File: config.mk
export PLATFORM = ihp-sg13g2
export DESIGN_NAME = ram_arbiter_flat
export DESIGN_NICKNAME = d
export VERILOG_FILES = /design/src/rtl/ram_arbiter_pkg.sv /design/src/rtl/ram_arbiter_if.sv /design/src/rtl/ram_arb_grant.sv /design/src/rtl/ram_arbiter.sv /design/src/flat_wrapper.sv
export SDC_FILE = /design/constraint.sdc
export NUM_CORES = 1
export LEC_CHECK = 0
export BUFFER_PORTS_ARGS = -buffer_cell sg13g2_buf_1
export CORE_ASPECT_RATIO = 1.2
export CORE_MARGIN = 25
export CORE_UTILIZATION = 25
export CTS_CLUSTER_DIAMETER = 200
export CTS_CLUSTER_SIZE = 8
export DETAILED_ROUTE_END_ITERATION = 10
export GPL_ROUTABILITY_DRIVEN = 0
export PLACE_DENSITY = 0.71
export REMOVE_ABC_BUFFERS = 1
export SLEW_MARGIN = 20
export SYNTH_ARGS = -nofsm -noshare
export SYNTH_HDL_FRONTEND = slang
export SYNTH_SLANG_ARGS = --single-unit
File: constraint.sdc
create_clock -name CLK -period 2.4 [get_ports CLK]
set_input_delay 0.48 -clock CLK [delete_from_list [all_inputs] [get_ports CLK]]
set_output_delay 0.48 -clock CLK [all_outputs]
set_load 0.005 [all_outputs]
File: src/rtl/ram_arbiter_pkg.sv
// ---------------------------------------------------------------------------
// ram_pkg
// Shared definitions for the program-RAM arbiter: default geometry, port ids
// used to tag a response with the requester that owns it, and the response
// bundle carried from the RAM back to a requester.
// ---------------------------------------------------------------------------
package ram_pkg;

    localparam int ADDR_W       = 11;
    localparam int DATA_W       = 32;
    localparam int DEPTH        = 2048;
    localparam int STARVE_LIMIT = 4;

    localparam logic PORT_FETCH = 1'b0;
    localparam logic PORT_LOAD  = 1'b1;

    typedef struct packed {
        logic              valid;
        logic              err;
        logic [DATA_W-1:0] rdata;
    } rsp_t;

endpackage

File: src/rtl/ram_arbiter_if.sv
// ---------------------------------------------------------------------------
// ram_arbiter_if
// Bundles the fetch port, the loader port and the RAM macro side of the
// arbiter.
//   slave  : arbiter view (takes requests and RAM read data, drives
//            ready/response/RAM strobes)
//   master : environment view (CPU fetch, loader and RAM macro together)
// ---------------------------------------------------------------------------
interface ram_arbiter_if #(
    parameter int ADDR_W = ram_pkg::ADDR_W,
    parameter int DATA_W = ram_pkg::DATA_W
);
    // fetch port (read-only)
    logic              f_valid;
    logic [ADDR_W-1:0] f_addr;
    logic              f_ready;
    logic              f_rsp_valid;
    logic [DATA_W-1:0] f_rdata;
    logic              f_err;
    // loader / debug port
    logic              l_valid;
    logic              l_we;
    logic [ADDR_W-1:0] l_addr;
    logic [DATA_W-1:0] l_wdata;
    logic              l_lock;
    logic              l_ready;
    logic              l_rsp_valid;
    logic [DATA_W-1:0] l_rdata;
    logic              l_err;
    // RAM macro
    logic              ram_en;
    logic              ram_we;
    logic [ADDR_W-1:0] ram_addr;
    logic [DATA_W-1:0] ram_wdata;
    logic [DATA_W-1:0] ram_rdata;

    modport slave (
        input  f_valid, f_addr, l_valid, l_we, l_addr, l_wdata, l_lock, ram_rdata,
        output f_ready, f_rsp_valid, f_rdata, f_err,
               l_ready, l_rsp_valid, l_rdata, l_err,
               ram_en, ram_we, ram_addr, ram_wdata
    );

    modport master (
        output f_valid, f_addr, l_valid, l_we, l_addr, l_wdata, l_lock, ram_rdata,
        input  f_ready, f_rsp_valid, f_rdata, f_err,
               l_ready, l_rsp_valid, l_rdata, l_err,
               ram_en, ram_we, ram_addr, ram_wdata
    );

endinterface

File: src/rtl/ram_arb_grant.sv
// ---------------------------------------------------------------------------
// ram_arb_grant
// Per-cycle grant decision between fetch and loader, plus the loader
// starvation counter.
//   CLK, RST          clock, asynchronous active-high reset
//   f_valid, l_valid  request strobes
//   l_lock            loader lock: fetch never granted while high
//   f_gnt, l_gnt      one-hot (or zero) grant, combinational
// ---------------------------------------------------------------------------
module ram_arb_grant #(
    parameter int STARVE_LIMIT = 4
) (
    input  logic CLK,
    input  logic RST,
    input  logic f_valid,
    input  logic l_valid,
    input  logic l_lock,
    output logic f_gnt,
    output logic l_gnt
);

    localparam logic [7:0] LIMIT = 8'(STARVE_LIMIT);

    logic [7:0] starve_cnt;

    function automatic logic [7:0] sat_inc(input logic [7:0] v);
        return (v >= LIMIT) ? LIMIT : v + 8'd1;
    endfunction

    // Grants are held off while reset is asserted so every output is quiet.
    always_comb begin
        f_gnt = 1'b0;
        l_gnt = 1'b0;
        if (!RST) begin
            if (l_lock) begin
                l_gnt = l_valid;
            end else if (f_valid && l_valid) begin
                if (starve_cnt >= LIMIT) l_gnt = 1'b1;
                else                     f_gnt = 1'b1;
            end else begin
                f_gnt = f_valid;
                l_gnt = l_valid;
            end
        end
    end

    // Counts consecutive cycles a waiting loader was denied.
    always_ff @(posedge CLK or posedge RST) begin
        if (RST)                   starve_cnt <= 8'd0;
        else if (!l_valid || l_gnt) starve_cnt <= 8'd0;
        else                       starve_cnt <= sat_inc(starve_cnt);
    end

endmodule

File: src/rtl/ram_arbiter.sv
// ---------------------------------------------------------------------------
// ram_arbiter
// Shares the single-port program RAM between CPU instruction fetch (fixed
// priority, read-only) and the loader/debug port (read/write, starvation
// guard, fetch lock). One access per cycle; response exactly one cycle after
// the grant, on the winning port only.
//   CLK   system clock
//   RST   asynchronous active-high reset
//   bus   ram_arbiter_if.slave: fetch port, loader port, RAM macro strobes
// ---------------------------------------------------------------------------
module ram_arbiter
    import ram_pkg::*;
#(
    parameter int ADDR_W       = ram_pkg::ADDR_W,
    parameter int DATA_W       = ram_pkg::DATA_W,
    parameter int DEPTH        = ram_pkg::DEPTH,
    parameter int STARVE_LIMIT = ram_pkg::STARVE_LIMIT
) (
    input logic          CLK,
    input logic          RST,
    ram_arbiter_if.slave bus
);

    // One extra bit so DEPTH == 2**ADDR_W still compares correctly.
    localparam logic [ADDR_W:0] DEPTH_L = (ADDR_W+1)'(DEPTH);

    logic              f_gnt;
    logic              l_gnt;
    logic              gnt_any;
    logic              in_range;
    logic [ADDR_W-1:0] gnt_addr;

    logic vld_p1;
    logic port_p1;
    logic err_p1;
    logic rd_p1;

    rsp_t rsp;
    rsp_t f_rsp;
    rsp_t l_rsp;

    ram_arb_grant #(
        .STARVE_LIMIT (STARVE_LIMIT)
    ) u_grant (
        .CLK     (CLK),
        .RST     (RST),
        .f_valid (bus.f_valid),
        .l_valid (bus.l_valid),
        .l_lock  (bus.l_lock),
        .f_gnt   (f_gnt),
        .l_gnt   (l_gnt)
    );

    assign bus.f_ready = f_gnt;
    assign bus.l_ready = l_gnt;

    // Stage 0: winner drives the RAM in the grant cycle
    always_comb begin
        gnt_any  = f_gnt | l_gnt;
        gnt_addr = '0;
        if (l_gnt)      gnt_addr = bus.l_addr;
        else if (f_gnt) gnt_addr = bus.f_addr;
        in_range      = ({1'b0, gnt_addr} < DEPTH_L);
        bus.ram_en    = gnt_any & in_range;
        bus.ram_we    = l_gnt & bus.l_we;
        bus.ram_addr  = gnt_addr;
        bus.ram_wdata = l_gnt ? bus.l_wdata : '0;
    end

    // Stage 1: response tag registered, read data taken straight from the RAM
    always_ff @(posedge CLK or posedge RST) begin
        if (RST) begin
            vld_p1  <= 1'b0;
            port_p1 <= PORT_FETCH;
            err_p1  <= 1'b0;
            rd_p1   <= 1'b0;
        end else begin
            vld_p1  <= gnt_any;
            port_p1 <= l_gnt ? PORT_LOAD : PORT_FETCH;
            err_p1  <= gnt_any & ~in_range;
            rd_p1   <= gnt_any & in_range & ~bus.ram_we;
        end
    end

    // Writes and out-of-range accesses return zero data.
    always_comb begin
        rsp       = '0;
        rsp.valid = vld_p1;
        rsp.err   = err_p1;
        rsp.rdata = rd_p1 ? bus.ram_rdata : '0;
        f_rsp     = (port_p1 == PORT_FETCH) ? rsp : '0;
        l_rsp     = (port_p1 == PORT_LOAD)  ? rsp : '0;
    end

    assign bus.f_rsp_valid = f_rsp.valid;
    assign bus.f_err       = f_rsp.err;
    assign bus.f_rdata     = f_rsp.rdata;
    assign bus.l_rsp_valid = l_rsp.valid;
    assign bus.l_err       = l_rsp.err;
    assign bus.l_rdata     = l_rsp.rdata;

endmodule

File: src/flat_wrapper.sv
// flat-port wrapper written by rule: the top's interface ports become plain ports
module ram_arbiter_flat import ram_pkg::*;
#(
    parameter int ADDR_W       = ram_pkg::ADDR_W,
    parameter int DATA_W       = ram_pkg::DATA_W,
    parameter int DEPTH        = ram_pkg::DEPTH,
    parameter int STARVE_LIMIT = ram_pkg::STARVE_LIMIT
)
  (CLK, RST, bus_f_valid, bus_f_addr, bus_l_valid, bus_l_we, bus_l_addr, bus_l_wdata, bus_l_lock, bus_ram_rdata, bus_f_ready, bus_f_rsp_valid, bus_f_rdata, bus_f_err, bus_l_ready, bus_l_rsp_valid, bus_l_rdata, bus_l_err, bus_ram_en, bus_ram_we, bus_ram_addr, bus_ram_wdata);
  ram_arbiter_if #(.ADDR_W(ADDR_W), .DATA_W(DATA_W)) bus_i ();
  input logic CLK;
  input logic RST;
  input wire logic [$bits(bus_i.f_valid)-1:0] bus_f_valid;
  input wire logic [$bits(bus_i.f_addr)-1:0] bus_f_addr;
  input wire logic [$bits(bus_i.l_valid)-1:0] bus_l_valid;
  input wire logic [$bits(bus_i.l_we)-1:0] bus_l_we;
  input wire logic [$bits(bus_i.l_addr)-1:0] bus_l_addr;
  input wire logic [$bits(bus_i.l_wdata)-1:0] bus_l_wdata;
  input wire logic [$bits(bus_i.l_lock)-1:0] bus_l_lock;
  input wire logic [$bits(bus_i.ram_rdata)-1:0] bus_ram_rdata;
  output wire logic [$bits(bus_i.f_ready)-1:0] bus_f_ready;
  output wire logic [$bits(bus_i.f_rsp_valid)-1:0] bus_f_rsp_valid;
  output wire logic [$bits(bus_i.f_rdata)-1:0] bus_f_rdata;
  output wire logic [$bits(bus_i.f_err)-1:0] bus_f_err;
  output wire logic [$bits(bus_i.l_ready)-1:0] bus_l_ready;
  output wire logic [$bits(bus_i.l_rsp_valid)-1:0] bus_l_rsp_valid;
  output wire logic [$bits(bus_i.l_rdata)-1:0] bus_l_rdata;
  output wire logic [$bits(bus_i.l_err)-1:0] bus_l_err;
  output wire logic [$bits(bus_i.ram_en)-1:0] bus_ram_en;
  output wire logic [$bits(bus_i.ram_we)-1:0] bus_ram_we;
  output wire logic [$bits(bus_i.ram_addr)-1:0] bus_ram_addr;
  output wire logic [$bits(bus_i.ram_wdata)-1:0] bus_ram_wdata;
  assign bus_i.f_valid = bus_f_valid;
  assign bus_i.f_addr = bus_f_addr;
  assign bus_i.l_valid = bus_l_valid;
  assign bus_i.l_we = bus_l_we;
  assign bus_i.l_addr = bus_l_addr;
  assign bus_i.l_wdata = bus_l_wdata;
  assign bus_i.l_lock = bus_l_lock;
  assign bus_i.ram_rdata = bus_ram_rdata;
  assign bus_f_ready = bus_i.f_ready;
  assign bus_f_rsp_valid = bus_i.f_rsp_valid;
  assign bus_f_rdata = bus_i.f_rdata;
  assign bus_f_err = bus_i.f_err;
  assign bus_l_ready = bus_i.l_ready;
  assign bus_l_rsp_valid = bus_i.l_rsp_valid;
  assign bus_l_rdata = bus_i.l_rdata;
  assign bus_l_err = bus_i.l_err;
  assign bus_ram_en = bus_i.ram_en;
  assign bus_ram_we = bus_i.ram_we;
  assign bus_ram_addr = bus_i.ram_addr;
  assign bus_ram_wdata = bus_i.ram_wdata;
  ram_arbiter #(.ADDR_W(ADDR_W), .DATA_W(DATA_W), .DEPTH(DEPTH), .STARVE_LIMIT(STARVE_LIMIT)) u_core (.CLK(CLK), .RST(RST), .bus(bus_i));
endmodule
File: ihp-sg13g2_excerpts/config.mk
# Excerpt of ihp-sg13g2/config.mk
# The design's config.mk overrides what is set with ?=.
export DONT_USE_CELLS += \
sg13g2_lgcp_1 \
sg13g2_sighold \
sg13g2_slgcp_1 \
sg13g2_dfrbp_2
export IO_PLACER_V ?= Metal2
export IO_PLACER_H ?= Metal3
export CORE_MARGIN ?= 17.5
export PLACE_DENSITY ?= 0.65
export MIN_ROUTING_LAYER    ?= Metal2
export MAX_ROUTING_LAYER    ?= Metal5
File: ihp-sg13g2_excerpts/tech.lef
# Excerpt of ihp-sg13g2/lef/sg13g2_tech.lef
LAYER Metal1
  TYPE ROUTING ;
  DIRECTION HORIZONTAL ;
  PITCH 0.42 ;
  WIDTH 0.16 ;
END Metal1
LAYER Metal2
  TYPE ROUTING ;
  DIRECTION VERTICAL ;
  PITCH 0.48 ;
  WIDTH 0.20 ;
END Metal2
LAYER Metal3
  TYPE ROUTING ;
  DIRECTION HORIZONTAL ;
  PITCH 0.42 ;
  WIDTH 0.20 ;
END Metal3
LAYER Metal4
  TYPE ROUTING ;
  DIRECTION VERTICAL ;
  PITCH 0.48 ;
  WIDTH 0.20 ;
END Metal4
LAYER Metal5
  TYPE ROUTING ;
  DIRECTION HORIZONTAL ;
  PITCH 0.42 ;
  WIDTH 0.20 ;
END Metal5
# Excerpt of ihp-sg13g2/lef/sg13g2_stdcell.lef
SITE CoreSite
  CLASS CORE ;
  SIZE 0.48 BY 3.78 ;
END CoreSite
File: ihp-sg13g2_excerpts/setRC.tcl
# Excerpt of ihp-sg13g2/setRC.tcl
# kohm/um and pF/um, for estimates until the routed wires are extracted.
set_layer_rc -layer Metal2 -resistance 2.53519E-03 -capacitance 1.69121E-04
set_layer_rc -layer Metal3 -resistance 1.54329E-03 -capacitance 1.82832E-04
set_layer_rc -layer Metal4 -resistance 6.31424E-04 -capacitance 1.66454E-04
set_layer_rc -layer Metal5 -resistance 6.84051E-04 -capacitance 8.57431E-05
set_wire_rc -signal -resistance 2.07259E-03 -capacitance 1.73072E-04
set_wire_rc -clock -resistance 2.48603E-03 -capacitance 1.44812E-04
File: ihp-sg13g2_excerpts/cells.lib
/* Excerpt of the cell library that the flow read, with its values unchanged. It holds, for a
   selection of cell families, the type with the most instances after synthesis of the first run. It
   also covers part of the worst setup path after layout of the first run. Delay tables are given
   for some arcs of that path, cut to the rows and columns near its slews and loads. Where several
   tables fit an arc's edges, the slowest sets its delay; tables that set no delay on this path are
   left out. Further tables are examples, with their first few index points only. Everything else is
   left out. */
/* ihp-sg13g2/lib/sg13g2_stdcell_typ_1p20V_25C.lib */
library (sg13g2_stdcell_typ_1p20V_25C) {
  delay_model : table_lookup;
  capacitive_load_unit (1,pf);
  leakage_power_unit : "1pW";
  time_unit : "1ns";
  voltage_unit : "1V";
  nom_temperature : 25;
  nom_voltage : 1.2;
  operating_conditions (sg13g2_stdcell_typ_1p20V_25C) {
    process : 1;
    temperature : 25;
    voltage : 1.2;
  }
  power_lut_template (POWER_7x7ds1) {
    variable_1 : input_transition_time;
    variable_2 : total_output_net_capacitance;
  }
  lu_table_template (TIMING_DELAY_7x7ds1) {
    variable_1 : input_net_transition;
    variable_2 : total_output_net_capacitance;
  }
  cell (sg13g2_a21o_1) {
    area : 12.7008;
    cell_leakage_power : 158.296;
    pin (X) {
      direction : "output";
      function : "((A1*A2)+B1)";
      max_capacitance : 0.3;
      internal_power () {
        related_pin : "B1";
        rise_power (POWER_7x7ds1) {
          index_1 ("0.0186, 0.0966");
          index_2 ("0.001, 0.0234, 0.039");
          values ( \
            "0.0061412, 0.0065501, 0.00655151", \
            "0.00579136, 0.00613839, 0.00627015" \
          );
        }
      }
    }
    pin (A1) {
      direction : "input";
      capacitance : 0.00271758;
      rise_capacitance : 0.00270998;
      fall_capacitance : 0.00272519;
    }
    pin (A2) {
      direction : "input";
      capacitance : 0.00280734;
      rise_capacitance : 0.00285139;
      fall_capacitance : 0.00276328;
    }
    pin (B1) {
      direction : "input";
      capacitance : 0.00263163;
      rise_capacitance : 0.00269596;
      fall_capacitance : 0.00256731;
    }
  }
  cell (sg13g2_a21oi_2) {
    area : 14.5152;
    pin (Y) {
      direction : "output";
      function : "!((A1*A2)+B1)";
      max_capacitance : 0.6;
      timing () {
        related_pin : "B1";
        timing_sense : negative_unate;
        timing_type : combinational;
        when : "(A1 * !A2)";
        cell_rise (TIMING_DELAY_7x7ds1) {
          index_1 ("0.0186, 0.0966, 0.174");
          index_2 ("0.001, 0.0468");
          values ( \
            "0.0401992, 0.177198", \
            "0.0660543, 0.212434", \
            "0.0811689, 0.246335" \
          );
        }
      }
    }
    pin (A1) {
      direction : "input";
      capacitance : 0.00581304;
      rise_capacitance : 0.00575811;
      fall_capacitance : 0.00586796;
    }
    pin (A2) {
      direction : "input";
      capacitance : 0.00608028;
      rise_capacitance : 0.00617136;
      fall_capacitance : 0.0059892;
    }
    pin (B1) {
      direction : "input";
      capacitance : 0.00564011;
      rise_capacitance : 0.00578165;
      fall_capacitance : 0.00549856;
    }
  }
  cell (sg13g2_and2_1) {
    area : 9.072;
    cell_leakage_power : 137.61;
    pin (X) {
      direction : "output";
      function : "(A*B)";
      max_capacitance : 0.3;
      timing () {
        related_pin : "B";
        timing_sense : positive_unate;
        timing_type : combinational;
        cell_rise (TIMING_DELAY_7x7ds1) {
          index_1 ("0.0966, 0.174");
          index_2 ("0.001, 0.0234");
          values ( \
            "0.101782, 0.171414", \
            "0.12286, 0.19369" \
          );
        }
      }
      internal_power () {
        related_pin : "B";
        rise_power (POWER_7x7ds1) {
          index_1 ("0.0186, 0.0966, 0.174");
          index_2 ("0.001, 0.0234, 0.039");
          values ( \
            "0.00794628, 0.00835555, 0.00835794", \
            "0.00769558, 0.00806195, 0.00815991", \
            "0.00764991, 0.00795531, 0.00799066" \
          );
        }
      }
    }
    pin (A) {
      direction : "input";
      capacitance : 0.00254256;
      rise_capacitance : 0.00254437;
      fall_capacitance : 0.00254074;
    }
    pin (B) {
      direction : "input";
      capacitance : 0.00253612;
      rise_capacitance : 0.0025895;
      fall_capacitance : 0.00248274;
    }
  }
  cell (sg13g2_buf_1) {
    area : 7.2576;
    cell_leakage_power : 110.317;
    pin (X) {
      direction : "output";
      function : "A";
      max_capacitance : 0.3;
      timing () {
        related_pin : "A";
        timing_sense : positive_unate;
        timing_type : combinational;
        cell_rise (TIMING_DELAY_7x7ds1) {
          index_1 ("0.0186, 0.0966, 0.174");
          index_2 ("0.001, 0.0234, 0.039");
          values ( \
            "0.0497009, 0.115315, 0.158891", \
            "0.0829743, 0.149228, 0.192875", \
            "0.103788, 0.170779, 0.214343" \
          );
        }
      }
    }
    pin (A) {
      direction : "input";
      capacitance : 0.00226339;
      rise_capacitance : 0.00229273;
      fall_capacitance : 0.00223405;
    }
  }
  cell (sg13g2_inv_1) {
    area : 5.4432;
    cell_leakage_power : 63.0032;
    pin (Y) {
      direction : "output";
      function : "!(A)";
      max_capacitance : 0.3;
    }
    pin (A) {
      direction : "input";
      capacitance : 0.00286745;
      rise_capacitance : 0.0029192;
      fall_capacitance : 0.00281571;
    }
  }
  cell (sg13g2_nand2b_1) {
    area : 9.072;
    pin (Y) {
      direction : "output";
      function : "!(!A_N*B)";
      max_capacitance : 0.3;
      timing () {
        related_pin : "B";
        timing_sense : negative_unate;
        timing_type : combinational;
        cell_fall (TIMING_DELAY_7x7ds1) {
          index_1 ("0.0186, 0.0966, 0.174");
          index_2 ("0.001, 0.0234");
          values ( \
            "0.0378554, 0.132506", \
            "0.0611691, 0.167966", \
            "0.0754259, 0.198831" \
          );
        }
      }
    }
    pin (A_N) {
      direction : "input";
      capacitance : 0.00224218;
      rise_capacitance : 0.0022721;
      fall_capacitance : 0.00221226;
    }
    pin (B) {
      direction : "input";
      capacitance : 0.00302537;
      rise_capacitance : 0.00314371;
      fall_capacitance : 0.00290704;
    }
  }
}
## Word level (Yosys, flattened, before mapping)

Cells that the tools add are included.

- Register bits after elaboration: 11
- Output and inout bits: 115
- Logic and storage cells: 30

- Add/sub/neg operators: 1
- Order comparisons: 1
- Mux-type cells: 17
- Bitwise gates (word level): 4
- Reductions and logical operators: 3

Operators with widths:

| kind | number |
|---|---|
| $mux 34 | 2 |
| $mux 32 | 2 |
| $mux 11 | 2 |
| $mux 8 | 2 |
| $mux 1 | 9 |
| $add 8x1->8 const B | 1 |
| $ge 8x3->1 const B | 1 |
| $and 1x1->1 | 2 |
| $logic_and 1x1->1 | 1 |
| $logic_not 1->1 | 1 |
| $logic_or 1x1->1 | 1 |
| $not 1->1 | 1 |
| $or 1x1->1 | 1 |

## Depth between registers and ports, before layout

Gate-level depths: netlist of the first run.

- Depth in word-level cells: 8
- Mapped depth: 5

## Cells and area by module

Synthesis of the first run repeated with hierarchy kept, for this count alone.

- Cells, all modules: 177
- Area total of the unflattened synthesis: 1876.1 um^2

Modules (own cells, without submodules):

| module | instances | cells an instance | area an instance (um^2) |
|---|---|---|---|
| ram_arbiter | 1 | 159 | 1585.8 |
| ram_arb_grant | 1 | 18 | 290.3 |

## Least setup slack after synthesis of the first run

No wires, ideal clock.

- Path kind: input-to-output
- Start: in RST
- End: out bus_ram_wdata[15]
- Data arrival time: 0.947 ns
- Required time: 1.920 ns
- Path slack: 0.973 ns
- Stages: 5
- Buffers on the path: 2
- Path through: nand2b_1 -> a21oi_2 -> buf_2 -> buf_8 -> and2_1

- Cells in the longest elaborated chain, start to end: 2

Ends and longest elaborated chain:

| element | RTL line | source |
|---|---|---|
| start: declaration | flat_wrapper.sv:12 | `input logic RST;` |
| $mux 1 | ram_arb_grant.sv:34 | `if (!RST) begin` |
| $mux 32 | ram_arbiter.sv:67 | `bus.ram_wdata = l_gnt ? bus.l_wdata : '0;` |
| end: declaration | flat_wrapper.sv:32 | `output wire logic [$bits(bus_i.ram_wdata)-1:0] bus_ram_wdata;` |

No other way between the ends.

## Worst setup path after layout of the first run

- Start: in bus_l_valid
- End: out bus_ram_wdata[4]

- Cells in the longest elaborated chain, start to end: 5

Ends and longest elaborated chain:

| element | RTL line | source |
|---|---|---|
| start: declaration | flat_wrapper.sv:15 | `input wire logic [$bits(bus_i.l_valid)-1:0] bus_l_valid;` |
| $logic_and 1x1->1 | ram_arb_grant.sv:37 | `end else if (f_valid && l_valid) begin` |
| $mux 1 | ram_arb_grant.sv:37 |  |
| $mux 1 (*) | ram_arb_grant.sv:35 | `if (l_lock) begin` |
| $mux 1 (*) | ram_arb_grant.sv:34 |  |
| $mux 32 (*) | ram_arbiter.sv:67 |  |

Mark *: on every way between the ends. The rest lies on a longest branch, timed or not.

## Cells and area after synthesis of the first run, for the excerpt's cell types

Instances and area:

| cell | number | total area (um^2) |
|---|---|---|
| and2_1 | 100 | 907.2 |
| inv_1 | 14 | 76.2 |
| buf_1 | 13 | 94.3 |
| a21o_1 | 11 | 139.7 |
| a21oi_2 | 1 | 14.5 |
| nand2b_1 | 1 | 9.1 |
| types not in the excerpt (12) | 35 | 604.2 |
| total | 175 | 1845.2 |

## Cell delays on the worst setup path of the routed design of the first run

With extracted wires. A load is pins plus wire; the timer also models wire resistance, so a delay can differ from the table's value at that load.

- Path kind: input-to-output
- Input arrival: 0.4800 ns

Arc by arc:

| cell | arc | edge in and out | wire delay to the input (ns) | slew at the input (ns) | fanout | load capacitance (pF) | cell delay (ns) | arrival at the output (ns) |
|---|---|---|---|---|---|---|---|---|
| buf_1 | A -> X | rise -> rise | 0.0001 | 0.0002 | 4 | 0.0150 | 0.0827 | 0.5628 |
| nand2b_1 | B -> Y | rise -> fall | 0.0002 | 0.0685 | 1 | 0.0060 | 0.0755 | 0.6384 |
| a21oi_2 | B1 -> Y | fall -> rise | 0.0000 | 0.0514 | 5 | 0.0184 | 0.1044 | 0.7429 |
| buf_1 | A -> X | rise -> rise | 0.0002 | 0.1013 | 8 | 0.0267 | 0.1597 | 0.9028 |
| buf_1 | A -> X | rise -> rise | 0.0004 | 0.1152 | 8 | 0.0268 | 0.1636 | 1.0668 |
| and2_1 | B -> X | rise -> rise | 0.0002 | 0.1153 | 1 | 0.0046 | 0.1182 | 1.1852 |
| buf_1 | A -> X | rise -> rise | 0.0001 | 0.0338 | 1 | 0.0101 | 0.0828 | 1.2680 |

- Data arrival time: 1.2682 ns
- Required time: 1.9200 ns
- Path slack: 0.6518 ns

==> flow_metrics.py, run 1 <==
metrics = {
    "run_status": {
        "status": "complete, no violations",
    },
    "routing": {
        "vias": 1702,
        "vias_per_cell": 4.398,
        "drt_pass1_iterations": 4,
        "wl_metal3_um": 5905,
        "drt-metal2-wl_um": 4588,
        "drt_iter0_drc": 45,
        "drtAntennaViolNets": 0,
        "drc": 0,
        "routedWlPerCell_um": 27.25,
        "wl_metal4_um": 52,
        "wirelength_um": 10550,
    },
    "place": {
        "io_buffer_count": 204,
        "dp_hpwl_um": 9998,
    },
    "power": {
        "clkPwrFrac_pct": 18.5,
        "power_w": 0.0003603,
        "seqPwrFrac_pct": 40.5,
        "combPwrFrac_pct": 41.0,
        "p_sw_share_pct": 26.89,
        "p_leak_nw": 233.6,
        "p_int_w": 0.0002632,
        "switching_power_w": 0.00009687,
        "peakVddDrop_mv": 0.3752,
        "p_per_area_mw_per_mm2": 106.5,
    },
    "timing": {
        "fin_setup_tns_ns": 0,
        "max_clock_freq_mhz": 572.0,
        "drv_fanout": 0,
        "rsz0062_at_grt": "no",
        "clock_skew_ns": 0.0005420,
        "worst_pin_slew_ns": 0.1556,
        "hold_viol": 0,
        "slew_viol_final": 0,
        "relSlewSlack_pct": 93.80,
        "setup_viol": 0,
        "final.min_clock_period_ns": 1.748,
        "finalCritPeriodShare_pct": 72.84,
    },
    "clocking": {
        "post-cts-setup-buffer-count": 0,
        "cts_hold_buf": 0,
        "clockBufferDepth": 2,
        "path_clk_slew_ns": 0.03,
        "clock_latency_ns": 0.16,
        "cts_tree": "built",
        "numCtsBuffers": 3,
        "cts_resized": 0,
        "cts_root_buffer": "buf_4",
        "clock_sinks": 6,
        "cts.htree.levels": 1,
    },
    "die": {
        "taps": 0,
        "pin_count": 207,
        "coreArea_mm2": 0.007054,
        "die_height_um": 144.1,
        "die_w_um": 128.4,
        "start_util_pct": 26.16,
        "die-area_mm2": 0.01851,
        "rows": 24,
    },
    "hold_path": {
        "hp-class": "reg -> reg",
        "hold_depth": 1,
    },
    "finish": {
        "final_layout_size_suffix_gt1_share_pct": 1.292,
        "fill_cells": 509,
        "fin_nets": 481,
        "syn_to_final_growth_pct": 83.38,
        "diodes": 0,
        "final_cell_mix": "225 x buf_1, 100 x and2_1, 14 x inv_1",
        "final_common_cell": "buf_1",
    },
    "critical_path": {
        "crit_start": "bus_l_valid",
        "cp_data_arrival_time_ns": 1.27,
        "start_kind": "input pin",
        "worst-path-max-fanout": 8,
        "r2r-start": "u_core.u_grant.starve_cnt[2]",
        "reg2regPathDepth": 5,
        "end_kind": "output port",
        "criticalPathCategory": "in -> out",
        "r2r_setup_slack_ns": 1.52,
        "rr_endpoint": "u_core.rd_p1",
        "worst-endpoint-required_ns": 1.92,
        "endpoint": "bus_ram_wdata[4]",
    },
    "synth": {
        "synth_cell_types": 18,
        "yosysSeqAreaShare_pct": 15.93,
        "syn_area_mm2": 0.001845,
        "syn_avg_cell_area_um2": 10.54,
        "syn-instance-count": 175,
        "synth_seq_cells": 6,
        "synth_warnings": 1,
    },
    "global_routing": {
        "grt_pass1_vias": 1797,
        "grt-ovfl-total": 0,
        "antenna_found_initial": 0,
        "grt_pass1_wl_um": 14010,
        "grt_max_degree": 9,
        "grt_usage_pct": 7.122,
    },
    "run": {
        "maxCapViolCount": 0,
    },
}
-- registers in the layout (all words and copies together), names as in the netlist --
signal and cells:
u_core.port_p1 1, u_core.rd_p1 1, u_core.u_grant.starve_cnt 3, u_core.vld_p1 1
-- power groups by stage --
stage	logic [W]	clock network, W	registers (W)
after CTS	0.000149	0.0000690	0.000146
final	0.000148	0.0000668	0.000146
after global routing	0.000165	0.0000724	0.000146
after global placement	0.000146	0	0.000147
after floorplan	0.0000562	0	0.000146
after detailed placement	0.000148	0	0.000147
-- area by class of cell --
cell class	instances	area, µm²	area share [%]
Clock buffer	3	43.55	1.287
Inverter	14	76.20	2.252
Multi-Input combinational cell	137	1323	39.09
Sequential cell	6	293.9	8.686
Tie cell	2	14.52	0.4290
Timing Repair Buffer	225	1633	48.26
-- cells in the mapped netlist --
master	number	area share (%)
a21o_1	11	7.6
a21oi_1	2	0.98
a21oi_2	1	0.79
a221oi_1	1	0.79
and2_1	100	49
buf_1	13	5.1
buf_2	3	1.5
buf_8	1	1.3
dfrbpq_1	6	16
inv_1	14	4.1
nand2_1	1	0.39
nand2b_1	1	0.49
nand2b_2	1	0.79
nor2b_1	3	1.5
nor3_1	4	2.0
nor4_1	11	6.5
tielo	1	0.39
xnor2_1	1	0.79
-- routing by layer --
layer	track usage, %	up-vias	share of wire (%)
Metal4	0	0	0.49
Metal1	-	967	-
Metal3	13.49	14	56
Metal5	0	-	0
Metal2	15.01	721	44
-- logic make-up (layout without fill, tap and decap cells) --
| logic type | count (synthesis) | after routing | synth area share, % |
|---|---|---|---|
| AOI/OAI and AO/OA | 15 | 15 | 10.13 |
| xor gates and xnor gates | 1 | 1 | 0.7866 |
| buffers and inverters | 31 | 242 | 12.00 |
| DFF | 6 | 6 | 15.93 |
| other | 1 | 2 | 0.3933 |
| and+or+nand+nor | 121 | 121 | 60.77 |
-- worst max-delay path, cell delays in order --
cell	delay, ns
buf_1	0.08
nand2b_1	0.08
a21oi_2	0.10
buf_1	0.16
buf_1	0.16
and2_1	0.12
buf_1	0.08
-- worst min-delay path by stage --
stage / start / to
after floorplan: u_core.u_grant.starve_cnt[0] / u_core.u_grant.starve_cnt[0]
after global placement: u_core.u_grant.starve_cnt[0] / u_core.u_grant.starve_cnt[0]
after detailed placement: u_core.u_grant.starve_cnt[0] / u_core.u_grant.starve_cnt[0]
after CTS: u_core.u_grant.starve_cnt[0] / u_core.u_grant.starve_cnt[0]
after global routing: u_core.u_grant.starve_cnt[0] / u_core.u_grant.starve_cnt[0]
final: u_core.u_grant.starve_cnt[0] / u_core.u_grant.starve_cnt[0]
-- stage by stage --
stage | area [µm²] | cells | utilization (%) | hold slack, ns | setup WS [ns]
final | 3384 | 387 | 47.97 | 0.2893 | 0.6519
after global routing | 3384 | 387 | 47.97 | 0.3093 | 0.5332
after CTS | 3384 | 387 | 47.97 | 0.2899 | 0.6267
after detailed placement | 3340 | 384 | 47.35 | 0.2806 | 0.6312
after global placement | 3340 | 384 | 47.35 | 0.2743 | 0.6618
after floorplan | 1707 | 159 | - | 0.2606 | 0.6855
No activity file was read; power rests on OpenSTA's default activity.
==> run 2, diff against run 1 <==
--- a/config.mk
+++ b/config.mk
@@ -13,7 +13,7 @@
 export CTS_CLUSTER_SIZE = 8
 export DETAILED_ROUTE_END_ITERATION = 10
 export GPL_ROUTABILITY_DRIVEN = 0
-export PLACE_DENSITY = 0.71
+export PLACE_DENSITY = 0.74
 export REMOVE_ABC_BUFFERS = 1
 export SLEW_MARGIN = 20
 export SYNTH_ARGS = -nofsm -noshare
==> constraint.sdc (replaced) <==
create_clock -name CLK -period 1.56 [get_ports CLK]
set_input_delay 0.312 -clock CLK [delete_from_list [all_inputs] [get_ports CLK]]
set_output_delay 0.312 -clock CLK [all_outputs]
set_load 0.005 [all_outputs]
==> run 2 against run 1 <==
  * Sequential share of layout area fell by 0.15 points
  * Global-route usage fell by 0.19 points
  * Clock skew barely moved
  * Final cell count rose by 0.52%
  * Critical path type unchanged
  * Final area rose by 1.8%
  * Sequential cell count did not move
  * Largest cell class unchanged
  * Largest power group unchanged
  * Sequential power rose by 53%
  * Power rose by 56%
  * Non-clock buffer count rose by 2
  * Clock-buffer cell count did not move
  * Register-to-register slack got worse by 0.75 ns
==> flow_metrics.py, run 2 (synthesis gave the netlist of run 1 again) <==
metrics = {
    "run_status": {
        "status": "complete, no violations",
    },
    "global_routing": {
        "grt_pass1_wl_um": 13590,
        "grt_max_degree": 9,
        "grt-ovfl-total": 0,
        "grt_usage_pct": 6.930,
        "grt_pass1_vias": 1729,
        "antenna_found_initial": 0,
    },
    "finish": {
        "diodes": 0,
        "final_common_cell": "buf_1",
        "fill_cells": 465,
        "final_layout_size_suffix_gt1_share_pct": 2.828,
        "largest_register": "u_core.u_grant.starve_cnt",
        "fin_nets": 483,
        "final_cell_mix": "221 x buf_1, 100 x and2_1, 14 x inv_1",
        "utilization_pct": 48.82,
        "largest_register_ffs": 3,
        "syn_to_final_growth_pct": 86.63,
    },
    "routing": {
        "vias_per_cell": 4.432,
        "drt-metal2-wl_um": 4317,
        "vias": 1724,
        "wl_metal4_um": 28,
        "drt_pass1_iterations": 4,
        "routedWlPerCell_um": 26.88,
        "drtAntennaViolNets": 0,
        "wl_metal3_um": 6110,
        "drc": 0,
        "drt_iter0_drc": 48,
        "wirelength_um": 10460,
    },
    "critical_path": {
        "criticalPathCategory": "in -> out",
        "start_kind": "input pin",
        "crit_chain": "buf_1, nand2b_1, a21oi_2, buf_8, buf_1, and2_1, buf_1",
        "cpMaxStageDelayCell": "a21oi_2",
        "path_common_cell": "buf_1",
        "worst-path-max-fanout": 8,
        "slowest_delay_ns": 0.18,
        "end_kind": "output port",
        "r2r_setup_slack_ns": 0.77,
        "worst-endpoint-required_ns": 1.25,
        "cp_data_arrival_time_ns": 1.12,
    },
    "clocking": {
        "cts_resized": 0,
        "clock_sinks": 6,
        "post-cts-setup-buffer-count": 0,
        "clockBufferDepth": 2,
        "cts_root_buffer": "buf_4",
        "numCtsBuffers": 3,
        "cts.htree.levels": 1,
        "cts_hold_buf": 0,
        "clock_latency_ns": 0.16,
        "cts_tree": "built",
        "path_clk_slew_ns": 0.03,
    },
    "timing": {
        "rsz0062_at_grt": "no",
        "fin_setup_tns_ns": 0,
        "slew_viol_final": 0,
        "hold_viol": 0,
        "drv_fanout": 0,
        "relSlewSlack_pct": 88.70,
        "worst_pin_slew_ns": 0.2834,
        "final.min_clock_period_ns": 1.428,
        "whs_ns": 0.2888,
        "finalCritPeriodShare_pct": 91.57,
        "setup_viol": 0,
        "max_clock_freq_mhz": 700.1,
        "clock_skew_ns": 0.0008427,
    },
    "die": {
        "taps": 0,
        "die_height_um": 144.1,
        "coreArea_mm2": 0.007054,
        "pin_count": 207,
        "die_w_um": 128.4,
        "rows": 24,
        "start_util_pct": 26.16,
        "die-area_mm2": 0.01851,
    },
    "run": {
        "maxCapViolCount": 0,
    },
    "power": {
        "p_leak_nw": 238.4,
        "p_per_area_mw_per_mm2": 163.5,
        "peakVddDrop_mv": 0.8946,
    },
    "hold_path": {
        "hp-class": "reg -> reg",
    },
    "place": {
        "dp_hpwl_um": 9911,
        "io_buffer_count": 204,
    },
}
[run 2: cell count changes in the layout (fill, tap and decap cells not counted)]
cell | before | now
buf_1 | 225 | 221
buf_2 | 0 | 3
buf_4 | 3 | 4
buf_8 | 0 | 2
[run 2: metal layers]
layer	share of wire, %	vias up	GRT usage (%)
Metal2	41	742	13.62
Metal4	0.27	0	0
Metal3	58	10	13.93
Metal5	0	-	0
Metal1	-	972	-
[run 2: final cells by class]
type                       instances  area, µm²  share of cell area (%)
clock buffer                       3      43.55                   1.264
inverter                          14      76.20                   2.213
multi-input combinational        137       1323                   38.41
sequential                         6      293.9                   8.535
tie                                2      14.52                  0.4215
timing repair buffer             227       1693                   49.16
[run 2: worst paths after layout]
kind,from,depth (start not counted),end
max,bus_l_valid,7,bus_ram_wdata[20]
min,u_core.u_grant.starve_cnt[0],1,u_core.u_grant.starve_cnt[0]
max reg2reg,u_core.u_grant.starve_cnt[2],4,u_core.rd_p1
min reg2reg,u_core.u_grant.starve_cnt[0],1,u_core.u_grant.starve_cnt[0]
max in group asynchronous,RST,3,u_core.vld_p1
min in group asynchronous,RST,3,u_core.u_grant.starve_cnt[0]
[run 2: stage by stage]
stage	setup WS, ns	power (W)	cell area (µm²)	instances
after floorplan	0.1815	0.0003114	1707	159
after global placement	0.1619	0.0004574	3400	386
after detailed placement	0.1150	0.0004615	3400	386
after CTS	0.1150	0.0005665	3444	389
after global routing	0.04436	0.0005983	3444	389
final	0.1316	0.0005629	3444	389
[run 2: report_power, final]
part | switching, W | internal (W) | total, W
clock | 0.0000334 | 0.0000699 | 0.000103
combinational | 0.000113 | 0.000122 | 0.000235
sequential | 0.00000416 | 0.000220 | 0.000224
[run 2: critical path, delay by kind of cell]
kind	cells	cell delay, ns
buffers and inverters	4	0.43
AOI/OAI and AO/OA	1	0.18
and+or+nand+nor	2	0.18
==> run 3, diff against run 2 <==
--- a/config.mk
+++ b/config.mk
@@ -6,9 +6,10 @@
 export NUM_CORES = 1
 export LEC_CHECK = 0
 export BUFFER_PORTS_ARGS = -buffer_cell sg13g2_buf_1
-export CORE_ASPECT_RATIO = 1.2
+export CORE_ASPECT_RATIO = 0.9
 export CORE_MARGIN = 25
 export CORE_UTILIZATION = 25
+export CTS_BUF_LIST = sg13g2_buf_2
 export CTS_CLUSTER_DIAMETER = 200
 export CTS_CLUSTER_SIZE = 8
 export DETAILED_ROUTE_END_ITERATION = 10
==> run 3 against run 2 <==
  * Final cell count fell by 0.26%
  * Critical path depth did not move
  * Worst hold slack got worse by 0.0024 ns
  * Final area shrank 1.8%
  * Highest routed layer unchanged
  * Critical path type unchanged
==> flow_metrics.py, run 3 (synthesis gave the netlist of run 1 again) <==
metrics = {
    "run_status": {
        "status": "complete, no violations",
    },
    "die": {
        "die_height_um": 131.5,
        "coreArea_mm2": 0.007125,
        "die_w_um": 140.6,
        "start_util_pct": 25.90,
        "rows": 21,
        "taps": 0,
        "die-area_mm2": 0.01848,
        "pin_count": 207,
    },
    "critical_path": {
        "slowest_delay_ns": 0.13,
        "criticalPathCategory": "in -> out",
        "worst-path-buf-inv": 4,
        "cp.depth": 7,
        "cp_data_arrival_time_ns": 1.07,
        "end_kind": "output port",
        "worst-endpoint-required_ns": 1.25,
        "cp_top_family": "buffers and inverters",
        "worst-path-max-fanout": 8,
        "cpMaxStageDelayCell": "a21oi_2",
        "path_common_cell": "buf_1",
        "reg2regPathDepth": 4,
        "crit_chain": "buf_1, nand2b_1, a21oi_2, buf_2, buf_1, and2_1, buf_1",
        "start_kind": "input pin",
    },
    "global_routing": {
        "grt_max_degree": 9,
        "antenna_found_initial": 0,
        "grt_usage_pct": 7.446,
        "grt-ovfl-total": 0,
        "grt_pass1_vias": 1816,
        "grt_pass1_wl_um": 14520,
    },
    "timing": {
        "rsz0062_at_grt": "no",
        "final.min_clock_period_ns": 1.381,
        "hold_viol": 0,
        "fin_setup_tns_ns": 0,
        "finalCritPeriodShare_pct": 88.54,
        "whs_ns": 0.2863,
        "max_clock_freq_mhz": 724.0,
        "relSlewSlack_pct": 92.73,
        "slew_viol_final": 0,
        "clock_skew_ns": 0.000008216,
        "worst_pin_slew_ns": 0.1824,
        "setup_viol": 0,
        "drv_fanout": 0,
        "fin_ws_ns": 0.1788,
    },
    "power": {
        "p_leak_nw": 243.0,
        "peakVddDrop_mv": 0.6668,
        "p_per_area_mw_per_mm2": 154.5,
    },
    "clocking": {
        "cts_tree": "built",
        "cts_root_buffer": "buf_2",
        "path_clk_slew_ns": 0.04,
        "clock_sinks": 6,
        "clockBufferDepth": 2,
        "cts_resized": 0,
        "post-cts-setup-buffer-count": 0,
        "cts_hold_buf": 0,
        "cts.htree.levels": 1,
        "numCtsBuffers": 3,
        "clock_latency_ns": 0.14,
    },
    "routing": {
        "drc": 0,
        "vias_per_cell": 4.384,
        "routedWlPerCell_um": 27.47,
        "drt_iter0_drc": 65,
        "vias": 1701,
        "drtAntennaViolNets": 0,
        "drt_pass1_iterations": 4,
        "wirelength_um": 10660,
    },
    "finish": {
        "final_cell_mix": "223 x buf_1, 100 x and2_1, 14 x inv_1",
        "fin_nets": 482,
        "final_common_cell": "buf_1",
        "largest_register": "u_core.u_grant.starve_cnt",
        "diodes": 0,
        "fill_cells": 474,
        "syn_to_final_growth_pct": 83.19,
        "final_layout_size_suffix_gt1_share_pct": 2.062,
        "largest_register_ffs": 3,
    },
    "place": {
        "post-place-ws_ns": 0.1582,
        "dp_hpwl_um": 10110,
        "io_buffer_count": 204,
    },
    "hold_path": {
        "hp-class": "reg -> reg",
        "hold_depth": 1,
    },
    "run": {
        "maxCapViolCount": 0,
    },
}
## run 3: cell types whose count changed in the layout (fill, tap and decap cells not counted)
cell	change
buf_1	+2
buf_2	+3
buf_4	-4
buf_8	-2
## run 3: final timing paths
path,from,to,slack (ns)
worst max-delay path,RST,bus_ram_wdata[7],0.18
worst min register to register,u_core.u_grant.starve_cnt[0],u_core.u_grant.starve_cnt[0],0.29
max in group asynchronous,RST,u_core.u_grant.starve_cnt[0],0.85
worst min-delay path,u_core.u_grant.starve_cnt[0],u_core.u_grant.starve_cnt[0],0.29
min in group asynchronous,RST,u_core.u_grant.starve_cnt[2],0.69
worst max register to register,u_core.u_grant.starve_cnt[2],u_core.rd_p1,0.77
## run 3: final cells by class
class,count,area (µm²),area share [%]
sequential,6,293.9,8.696
multi-input combinational,137,1323,39.13
inverter,14,76.20,2.254
clock buffer,3,27.22,0.8052
tie,2,14.52,0.4294
timing repair buffer,226,1646,48.68
## run 3: routing by layer
layer | vias up | routed length [µm] | global-route usage (%)
Metal2 | 719 | 4620 | 15.21
Metal4 | 0 | 54 | 0
Metal5 | - | 0 | 0
Metal3 | 12 | 5983 | 14.53
Metal1 | 970 | - | -
## run 3: metrics by stage
step / util, % / total power, W / instance area, µm² / instances
2_1_floorplan: - / 0.0003114 / 1707 / 159
3_3_place_gp: 47.06 / 0.0004508 / 3353 / 385
3_5_place_dp: 47.06 / 0.0004552 / 3353 / 385
4_1_cts: 47.44 / 0.0005259 / 3380 / 388
5_1_grt: 47.44 / 0.0005591 / 3380 / 388
6_report: 47.44 / 0.0005222 / 3380 / 388
## run 3: power breakdown
part / internal, W / total, W / switching (W)
Combinational: 0.000116 / 0.000228 / 0.000112
Clock: 0.0000377 / 0.0000699 / 0.0000321
Sequential: 0.000220 / 0.000224 / 0.00000418
